--- config.mk ---
export PLATFORM = ihp-sg13g2
export DESIGN_NAME = config_reg
export DESIGN_NICKNAME = d
export VERILOG_FILES = /design/src/rtl/config_reg.sv
export SDC_FILE = /design/constraint.sdc
export NUM_CORES = 1
export LEC_CHECK = 0
export BUFFER_PORTS_ARGS = -buffer_cell sg13g2_buf_2
export CORE_UTILIZATION = 39
export CTS_BUF_LIST = sg13g2_buf_4 sg13g2_buf_8
export DETAILED_ROUTE_END_ITERATION = 6
export GPL_TIMING_DRIVEN = 0
export MAX_ROUTING_LAYER = Metal4
export SYNTH_ARGS = -nofsm -noshare
export SYNTH_HDL_FRONTEND = slang
export SYNTH_SLANG_ARGS = --single-unit
--- constraint.sdc ---
create_clock -name clk -period 2.78 [get_ports clk]
set_input_delay 0.556 -clock clk [delete_from_list [all_inputs] [get_ports clk]]
set_output_delay 0.556 -clock clk [all_outputs]
set_load 0.01 [all_outputs]
--- src/rtl/config_reg.sv ---
// config_reg: addressable config register slice on the config chain.
// Writes/reads on address match, forwards all other packets unchanged.
module config_reg #(
  parameter int ADDR_SIZE = 4,
  parameter int PAYLOAD_SIZE = 8,
  parameter logic [ADDR_SIZE-1:0] REG_ADDR = '0
) (
  input  logic clk,
  input  logic reset,
  input  logic recv_val,
  output logic recv_rdy,
  input  logic [ADDR_SIZE+PAYLOAD_SIZE:0] recv_msg,
  output logic send_val,
  input  logic send_rdy,
  output logic [ADDR_SIZE+PAYLOAD_SIZE:0] send_msg,
  output logic [PAYLOAD_SIZE-1:0] config_out
);

  localparam int W = ADDR_SIZE + PAYLOAD_SIZE + 1;

  logic [ADDR_SIZE-1:0] addr;
  logic wr;
  logic [PAYLOAD_SIZE-1:0] data;
  logic accept;
  logic hit;

  logic [PAYLOAD_SIZE-1:0] cfg_q;
  logic [PAYLOAD_SIZE-1:0] cfg_d;
  logic [W-1:0] msg_d;
  logic val_d;

  assign addr = recv_msg[W-1:PAYLOAD_SIZE+1];
  assign wr = recv_msg[PAYLOAD_SIZE];
  assign data = recv_msg[PAYLOAD_SIZE-1:0];

  // Single-entry buffer may refill in the cycle it drains.
  assign recv_rdy = !send_val || send_rdy;
  assign accept = recv_val && recv_rdy;
  assign hit = (addr == REG_ADDR);

  always_comb begin
    cfg_d = cfg_q;
    msg_d = send_msg;
    val_d = send_val;
    unique case (1'b1)
      !accept: begin
        val_d = send_val && !send_rdy;
      end
      accept && hit && wr: begin
        cfg_d = data;
        msg_d = recv_msg;
        val_d = 1'b1;
      end
      accept && hit && !wr: begin
        msg_d = {addr, 1'b0, cfg_q};
        val_d = 1'b1;
      end
      accept && !hit: begin
        msg_d = recv_msg;
        val_d = 1'b1;
      end
      default: begin
        val_d = send_val;
      end
    endcase
  end

  always_ff @(posedge clk) begin
    if (reset) begin
      cfg_q <= '0;
      send_msg <= '0;
      send_val <= 1'b0;
    end else begin
      cfg_q <= cfg_d;
      send_msg <= msg_d;
      send_val <= val_d;
    end
  end

  assign config_out = cfg_q;

endmodule

Yosys cells after proc, flatten, opt, wreduce, memory -nomap -nowiden
Cells that the tools add are included.
- mux-type cells: 2
- reductions and logical operators: 17
- operator list (kind ; number):
    $pmux W13 S2 ; 1
    $logic_and A1 B1 Y1 ; 6
    $logic_not A1 Y1 ; 5
    $logic_not A4 Y1 ; 1
    $reduce_bool A2 Y1 ; 2
    $reduce_or A3 Y1 ; 1
    $pmux W1 S2 ; 1
    $reduce_or A2 Y1 ; 1
    $logic_or A1 B1 Y1 ; 1
- register bits after elaboration: 22
- input port bits: 17
- output and inout port bits: 23
- logic and storage cells: 22

Longest topological paths before layout
Gate-level depths: netlist (run 1).
- depth in word-level cells: 7
- mapped depth: 6
- depth with buffers taken out: 4

Worst setup path after synthesis (run 1)
OpenSTA, ideal clock, no wires.
- path kind: input port to flip-flop
- from: input port recv_msg[12]
- to: register cfg_q[0] (netlist: config_out[0])
- library setup time: 0.122 ns
- arrival time: 1.289 ns
- data required time: 2.658 ns
- path slack: 1.370 ns
- stages on the path: 4
- path buffers: 1
- path through: nor4_2 -> and4_1 -> buf_8 -> mux2_1
- word-level cells in the longest chain between the ends: 3
- ends and longest elaborated chain (item ; RTL line ; source):
    from (decl) ; 12 ; input logic [ADDR_SIZE+PAYLOAD_SIZE:0] recv_msg,
    $logic_not A4 Y1 ; 39 ; assign hit = (addr == REG_ADDR);
    $logic_and A1 B1 Y1 (2 in a row) ; 49 ; accept && hit && wr: begin
    to (signal assigned) ; 74 ; cfg_q <= cfg_d;
    to (decl) ; 27 ; logic [PAYLOAD_SIZE-1:0] cfg_q;
No other way between the ends.
A chain may end at the register's enable or synchronous reset.

Worst setup path in the final report (run 1)
- from: register send_val
- to: output port recv_rdy
- word-level cells in the longest chain between the ends: 2
- ends and longest elaborated chain (item ; RTL line ; source):
    from (decl) ; 13 ; output logic send_val,
    from (signal assigned) ; 76 ; send_val <= val_d;
    $logic_not A1 Y1 ; 37 ; assign recv_rdy = !send_val || send_rdy;
    $logic_or A1 B1 Y1 ; 37 ;
    to (decl) ; 11 ; output logic recv_rdy,
No other way between the ends.

==> flow_summary.yaml, run 1 <==
cts:
  clock_sinks: 22
  cts_buffer_depth: 2
  cts_setup_buffers: 0
  clkTransAtPathRegs_ns: 0.04
  cts_tree: "done"
  root_buffer: "buf_4"
  cts_made_buffers: 5
  cts_max_level: 2
  worstSkewPairLatency_ns: 0.19
  cts_hold_buf: 0
  cts-resized-gates: 0
logic_synthesis:
  synth_xor_area_frac: 0
  synth_simple_gate_area_share: 0.158
  synth_cells: 120
  synthDistinctLibCells: 18
  ys_ff_latch: 22
  syn_area_mm2: 0.00212
  yosysSeqAreaShare: 0.508
  yosys-top-cells-count: "nor2b_1 (24), dfrbpq_1 (22), a221oi_1 (16)"
  synth_comb_area_leader: "compound AO/OA/AOI/OAI gates"
  yosys.area.top_type: "dfrbpq_1"
  synth.area.top_cells: "dfrbpq_1 (51%), a221oi_1 (11%), nor2b_1 (10%)"
  yosysMostFrequentCell: "nor2b_1"
  avgSynthCellArea_um2: 17.7
  synthFlopType: "dfrbpq_1"
  synth_top_area_share: 0.508
  synth_mux_area_frac: 0.0684
  yosysWarningCount: 1
  synth_compound_area_frac: 0.191
worst_setup_path:
  reg2reg_depth: 8
  required_ns: 2.22
  worstSetupEndpointType: "output port"
  critPathArrivalTime_ns: 0.98
  start_kind: "flip-flop"
  critical_path_class: "flip-flop to output port"
  critical_path_peak_fanout: 8
pwr:
  vdd_ir_drop_max_mv: 1.59
  swShare: 0.171
  power_switching_uw: 112
  p_leak_uw: 0.166
  seqPwrFrac: 0.687
  p_clk_frac: 0.212
  p_comb_frac: 0.101
  internal-power_uw: 540
  p_per_area_mw_per_mm2: 236
route:
  num_vias: 1094
  drc: 0
  antenna_left: 0
  drtIter0Drc: 67
  postRouteWirelength_mm: 4.55
  drt_pass1_iterations: 4
  wl_per_cell_um: 23.5
  routed_via_density: 5.64
die:
  die_h_um: 109
  pin_count: 40
  core_mm2: 0.00527
  num_rows: 19
  start_util: 0.402
  well_tap_count: 0
  die_area_mm2: 0.0118
  die_w_um: 109
grt:
  grt_max_degree: 9
  overflow: 0
  grt_first_pass_wirelength_mm: 7.26
  antenna_found_initial: 0
  grt_pass1_vias: 1148
  grtUsageTotal: 0.0767
flow_run:
  maxCapViolations: 0
timing:
  setup_violations: 0
  finalHoldViolCount: 0
  rsz0062_at_grt: "false"
  tightest_slew_ns: 0.201
  period_needed_ns: 1.53
  finClkSkew_ns: 0.00684
  drv_fanout: 0
  final_max_slew_viol_count: 0
  period_share: 0.552
  max_freq_mhz: 652
  tns_ns: 0
  maxSlewHeadroom: 0.920
run_status:
  status: "finished clean"
place:
  placed_area_mm2: 0.00267
  detailed_place_hpwl_mm: 3.74
  gp_congestion: 0.604
  numPortBuffers: 37
cells_and_area:
  antenna-diode-count: 0
  layout-drive-gt1-share: 0.247
  design_area_mm2: 0.00276
  fill_cells: 325
  multi_input_area_um2: 885
  nNetsFinal: 211
  regArea_mm2: 0.00108
  area_growth_syn_to_layout_pct: 30.0
min_path:
  hp-class: "flip-flop to flip-flop"
  holdPathStages: 2
-- per-stage QoR --
stage	instances	worst slack, ns	hold WS [ns]	util	total power, µW
after global routing	194	1.15	0.333	0.523	675
after global placement	178	1.20	0.298	0.495	514
after CTS	194	1.23	0.315	0.523	656
after detailed placement	187	1.21	0.302	0.507	519
final	194	1.25	0.312	0.523	652
after floorplan	141	1.37	0.307	-	487
-- layout make-up --
class,count,area share
clock buffers,5,0.0263
inverters,11,0.0224
multi-input cells,77,0.321
tie cells,22,0.0579
plain buffers,9,0.0322
repair buffers,46,0.145
clock inverters,2,0.00395
flip-flops and latches,22,0.391
-- power groups by stage --
| stage | clock network (µW) | logic (µW) | registers [µW] |
|---|---|---|---|
| finish | 139 | 65.7 | 448 |
| global route | 154 | 73.2 | 448 |
| CTS | 142 | 65.9 | 448 |
| detailed placement | 0 | 65.6 | 453 |
| global placement | 0 | 61.6 | 452 |
| floorplan | 0 | 31.6 | 455 |
-- routing by layer --
| metal | routed length, µm | share of wire | vias up | track usage |
|---|---|---|---|---|
| Metal4 | 147 | 0.032 | 0 | 0 |
| Metal2 | 2530 | 0.56 | 480 | 0.153 |
| Metal5 | 0 | 0 | - | - |
| Metal3 | 1880 | 0.41 | 38 | 0.0773 |
| Metal1 | - | - | 576 | - |
-- kinds of logic after synthesis --
family                 count (synthesis)
AOI/OAI and AO/OA                     35
and+or+nand+nor                       34
DFF                                   22
buffers and inverters                 20
muxes                                  8
other                                  1
-- worst paths after layout --
| path | from | to | slack (ns) |
|---|---|---|---|
| worst min-delay path | send_msg[5] | send_msg[5] | 0.31 |
| worst max-delay path | send_val | recv_rdy | 1.25 |
| worst max register to register | send_val | config_out[4] | 1.45 |
| worst min register to register | send_msg[5] | send_msg[5] | 0.31 |
-- worst max-delay path, stage by stage (launching register included) --
cell and delay, ns:
dfrbpq_1 0.19, buf_4 0.09, buf_1 0.15, nor2b_2 0.22
inv_2 0.05, buf_2 0.08
-- registers in the layout, summed over array words and instances (netlist names) --
signal      count
send_msg       13
send_val        1
config_out      8
-- cell usage in the layout (no fill, tap or decap), drive strengths merged --
master and n:
inv 13, o21ai 13, a21oi 6, nor4 1
mux2 8, a221oi 16, nand3 5, dfrbpq 22
nor2b 25, or4 1, tiehi 22, and4 1
buf 60, nand2 1
No activity file was read; power rests on OpenSTA's default activity.
==> run 2: changes to the inputs <==
- ABC_AREA: default -> 1
- clock period: 2.78 -> 1.5 ns (I/O delays scaled with it)
==> run 2 against run 1 <==
Via count shrank 6.0%. Combinational power grew 83%. Die area down 1.7%. Non-clock buffer count decreased by 5. Cell count increased by 8.8%. Total power is 87% higher. Count of clock-buffer cells in the layout unchanged. Routed wire length decreased by 2.2%. Hold slack lost 0.020 ns. Sequential share of layout area grew 0.87 points.
==> flow_summary.yaml, run 2 <==
cells_and_area:
  nNetsFinal: 228
  final_common_cell: "buf_2"
  regArea_mm2: 0.00108
  largest_reg_flops: 13
  area_growth_syn_to_layout_pct: 30.6
  layout_common_cells: "buf_2 (39), inv_1 (27), dfrbpq_1 (22), tiehi (22), nor2_1 (19)"
  layout-drive-gt1-share: 0.280
  top_register: "send_msg"
  fill_cells: 303
  multi_input_area_um2: 797
  design_area_mm2: 0.00270
  antenna-diode-count: 0
timing:
  maxSlewHeadroom: 0.900
  tns_ns: 0
  drv_fanout: 0
  setup_violations: 0
  tightest_slew_ns: 0.252
  finalHoldViolCount: 0
  rsz0062_at_grt: "false"
  final_max_slew_viol_count: 0
  period_share: 0.753
  period_needed_ns: 1.13
  max_freq_mhz: 885
  finClkSkew_ns: 0.00360
  worst_slack_ns: 0.370
  hold_slack_ns: 0.292
cts:
  cts_made_buffers: 5
  clkTransAtPathRegs_ns: 0.05
  root_buffer: "buf_4"
  worstSkewPairLatency_ns: 0.20
  cts_hold_buf: 0
  cts-resized-gates: 0
  cts_max_level: 2
  cts_buffer_depth: 2
  cts_tree: "done"
  clock_sinks: 22
  cts_setup_buffers: 0
die:
  die_w_um: 108
  die_h_um: 108
  start_util: 0.419
  pin_count: 40
  core_mm2: 0.00493
  num_rows: 18
  well_tap_count: 0
  die_area_mm2: 0.0116
worst_setup_path:
  cp.depth: 10
  worstSetupEndpointType: "flip-flop"
  start_kind: "input pin"
  cp_slowest_cell: "buf_1"
  reg2reg_slack_ns: 0.40
  required_ns: 1.58
  critPathArrivalTime_ns: 1.21
  r2r_start: "send_val"
  cp_top_family: "buffers and inverters"
  path_buf_inv: 5
  crit_chain: "buf_2, nor2_1, nand2_2, buf_1, inv_1, nand2_2, buf_1, inv_4, nor2_1, nor3_2"
  max_stage_delay_ns: 0.17
  reg2reg_to: "send_msg[2]"
  reg2reg_depth: 8
  critical_path_class: "input pin to flip-flop"
  critical_path_peak_fanout: 8
place:
  gp_congestion: 0.593
  dp_slack_ns: 0.156
  detailed_place_hpwl_mm: 3.54
  numPortBuffers: 38
  placed_area_mm2: 0.00261
pwr:
  power_switching_uw: 215
  vdd_ir_drop_max_mv: 3.36
  p_per_area_mw_per_mm2: 452
  p_comb_frac: 0.099
  p_leak_uw: 0.147
  internal-power_uw: 1000
  power_uw: 1220
  seqPwrFrac: 0.684
  p_clk_frac: 0.217
  swShare: 0.176
min_path:
  holdPathEnd: "send_val"
  hp-start: "recv_val"
  hp-class: "input pin to flip-flop"
  holdPathStages: 3
route:
  routed_via_density: 4.87
  route.metal3.wl_mm: 2.01
  wl_metal2_mm: 2.40
  drtIter0Drc: 107
  antenna_left: 0
  wl_per_cell_um: 21.1
  num_vias: 1028
  top_layer_used: "Metal4"
  metal4_wirelength_um: 40
  drc: 0
  drt_pass1_iterations: 4
  postRouteWirelength_mm: 4.45
logic_synthesis:
  ys_ff_latch: 22
  synthDistinctLibCells: 15
  synth_top_area_share: 0.522
  avgSynthCellArea_um2: 15.0
  yosys-top-cells-count: "inv_1 (25), dfrbpq_1 (22), nor2_1 (19)"
  synthFlopType: "dfrbpq_1"
  syn_area_mm2: 0.00207
  synth.area.top_cells: "dfrbpq_1 (52%), nor2b_1 (7.0%), nor3_1 (7.0%)"
  yosysWarningCount: 1
  synth_cells: 138
  yosysSeqAreaShare: 0.522
  yosysMostFrequentCell: "inv_1"
  yosys.area.top_type: "dfrbpq_1"
flow_run:
  maxCapViolations: 0
grt:
  antenna_found_initial: 0
  grt_max_degree: 9
  grt_pass1_vias: 1117
  overflow: 0
  grt_first_pass_wirelength_mm: 7.08
  grtUsageTotal: 0.0814
run_status:
  status: "finished clean"
## run 2: cell count changes in the layout (fill, tap and decap cells not counted), sizes merged, moves of 8 or more
cell / previous run / this run
a221oi: 16 / 0
a21oi: 6 / 14
mux2: 8 / 0
nor3: 0 / 24
nor2b: 25 / 16
o21ai: 13 / 4
nor2: 0 / 21
inv: 13 / 28
## run 2: cell type report
cell class | count | share of cell area
inverter | 26 | 0.0545
clock buffer | 5 | 0.0269
buffer | 5 | 0.0141
tie | 22 | 0.0592
timing repair buffer | 45 | 0.147
multi-input combinational | 84 | 0.295
sequential | 22 | 0.399
clock inverter | 2 | 0.00403
## run 2: power by group through the flow
stage / Sequential [µW] / Combinational, µW / Clock, µW
detailed placement: 843 / 120 / 0
global route: 835 / 136 / 301
floorplan: 849 / 57.2 / 0
CTS: 833 / 121 / 272
finish: 834 / 120 / 265
global placement: 842 / 114 / 0
## run 2: cells by family (layout without fill, tap and decap cells)
kind of cell | count (synthesis) | after routing | synth area share
buf+inv | 31 | 83 | 0.0896
other cells | 1 | 22 | 0.00351
simple gates | 66 | 66 | 0.306
flops | 22 | 22 | 0.522
compound gates | 18 | 18 | 0.0790
## run 2: routing by layer
| metal | vias up | track usage |
|---|---|---|
| Metal2 | 438 | 0.151 |
| Metal3 | 15 | 0.0905 |
| Metal5 | - | - |
| Metal1 | 575 | - |
| Metal4 | 0 | 0 |
## run 2: worst reg2reg max path: cells and delay by family (launching register included)
family / cells / stage delay [ns]
AND/OR/NAND/NOR: 6 / 0.56
buffers and inverters: 2 / 0.24
flip-flops: 1 / 0.19
## run 2: per-stage QoR
| stage | std cells | utilization |
|---|---|---|
| after floorplan | 159 | - |
| after detailed placement | 204 | 0.530 |
| final | 211 | 0.547 |
| after CTS | 211 | 0.547 |
| after global placement | 197 | 0.520 |
| after global routing | 211 | 0.547 |
## run 2: how the worst max path moves through the flow
stage	end	slack, ns	from
2_1_floorplan	send_msg[0]	0.53	send_rdy
3_3_place_gp	config_out[4]	0.34	recv_msg[10]
4_1_cts	config_out[0]	0.36	recv_msg[10]
5_1_grt	send_msg[2]	0.24	send_val
3_5_place_dp	config_out[0]	0.16	recv_msg[10]
6_report	config_out[0]	0.37	recv_msg[10]
==> run 3: changes to the inputs <==
- ABC_AREA: 1 -> 0
- PLACE_DENSITY: default -> 0.66
- clock period: 1.5 -> 0.9 ns (I/O delays scaled with it)
==> run 3 against run 2 <==
Highest routed layer unchanged. The flow now finishes with violations (negative setup slack). Cell count fell by 5.2%. Combinational power rose by 84%. Critical path type is now flip-flop to flip-flop. Core utilization fell by 0.50 points. Clock skew rose by 0.0033 ns.
==> flow_summary.yaml, run 3 (synthesized netlist as in run 1, its figures left out) <==
run_status:
  status: "finished, violations left"
  violations: "negative setup slack"
grt:
  antenna_found_initial: 0
  grtUsageTotal: 0.0784
  grt_first_pass_wirelength_mm: 7.30
  grt_pass1_vias: 1164
  overflow: 0
  grt_max_degree: 9
route:
  wl_per_cell_um: 23.4
  postRouteWirelength_mm: 4.67
  route.metal3.wl_mm: 1.85
  routed_via_density: 5.66
  num_vias: 1132
  drt_pass1_iterations: 5
  drc: 0
  drtIter0Drc: 124
  antenna_left: 0
  metal4_wirelength_um: 128
  wl_metal2_mm: 2.69
timing:
  period_share: 1.03
  final_max_slew_viol_count: 0
  maxSlewHeadroom: 0.935
  setup_violations: 9
  finClkSkew_ns: 0.00692
  worst_slack_ns: -0.0308
  finalHoldViolCount: 0
  rsz0062_at_grt: "true"
  period_needed_ns: 0.931
  drv_fanout: 0
  tightest_slew_ns: 0.163
  max_freq_mhz: 1070
worst_setup_path:
  critical_path_peak_fanout: 8
  worstSetupEndpointType: "flip-flop"
  required_ns: 0.97
  critPathArrivalTime_ns: 1.01
  critical_path_class: "flip-flop to flip-flop"
  start_kind: "flip-flop"
  reg2reg_slack_ns: -0.03
cts:
  clkTransAtPathRegs_ns: 0.04
  cts_max_level: 2
  cts_tree: "done"
  worstSkewPairLatency_ns: 0.19
  cts_buffer_depth: 2
  clock_sinks: 22
  cts_made_buffers: 5
  cts_hold_buf: 0
  root_buffer: "buf_4"
pwr:
  vdd_ir_drop_max_mv: 4.68
  p_per_area_mw_per_mm2: 711
  p_leak_uw: 0.162
  power_uw: 2030
min_path:
  hp-class: "input pin to flip-flop"
cells_and_area:
  top_register: "send_msg"
  design_area_mm2: 0.00286
  largest_reg_flops: 13
  fill_cells: 323
  layout-drive-gt1-share: 0.280
  area_growth_syn_to_layout_pct: 34.8
  multi_input_area_um2: 895
  regArea_mm2: 0.00108
  final_common_cell: "buf_2"
  nNetsFinal: 217
  layout_common_cells: "buf_2 (40), nor2b_1 (24), tiehi (22), dfrbpq_1 (21), buf_1 (17)"
  post-route-util: 0.542
  antenna-diode-count: 0
die:
  num_rows: 19
  core_mm2: 0.00527
  well_tap_count: 0
  pin_count: 40
  die_w_um: 109
  die_h_um: 109
  die_area_mm2: 0.0118
  start_util: 0.402
place:
  numPortBuffers: 37
  placed_area_mm2: 0.00267
  detailed_place_hpwl_mm: 3.65
  gp_congestion: 0.602
flow_run:
  maxCapViolations: 0
-- run 3: worst max-delay path, cell delays in order, from the launching register on --
cell	delay, ns
dfrbpq_2	0.19
nor2b_2	0.09
inv_2	0.05
buf_8	0.08
and4_1	0.15
buf_8	0.10
mux2_1	0.16
-- run 3: final timing paths --
kind / startpoint / end / depth (start not counted)
max: send_val / config_out[5] / 6
min: reset / send_msg[8] / 2
max reg2reg: send_val / config_out[5] / 6
min reg2reg: send_msg[11] / send_msg[11] / 2
-- run 3: final cells by class --
class / instances / area share
plain buffers: 8 / 0.0260
multi-input cells: 77 / 0.313
tie cells: 22 / 0.0558
inverters: 11 / 0.0216
clock buffers: 5 / 0.0254
clock inverters: 2 / 0.00381
repair buffers: 53 / 0.177
flip-flops and latches: 22 / 0.378
-- run 3: layer usage --
layer	share of wire	track usage
Metal5	0	-
Metal4	0.027	0
Metal3	0.40	0.0755
Metal2	0.58	0.161
-- run 3: where the power goes --
part / internal, µW / switching (µW) / total, µW
clock network: 211 / 216 / 427
logic: 100 / 121 / 221
registers: 1370 / 14.2 / 1390
-- run 3: what timing repair did --
action                                  4_1_cts  5_1_grt
resized for setup                             6        7
endpoints found under the setup margin       23       22
setup buffers                                 7        1
pin swaps                                    13        2
-- run 3: stage by stage --
step,instances,setup slack (ns),setup TNS (ns),hold WS (ns)
floorplan,141,-0.131,-1.05,0.289
global placement,178,-0.306,-3.37,0.299
detailed placement,186,-0.256,-3.78,0.301
CTS,200,-0.0844,-0.971,0.161
global route,200,-0.0734,-0.951,0.164
finish,200,-0.0308,-0.172,0.169
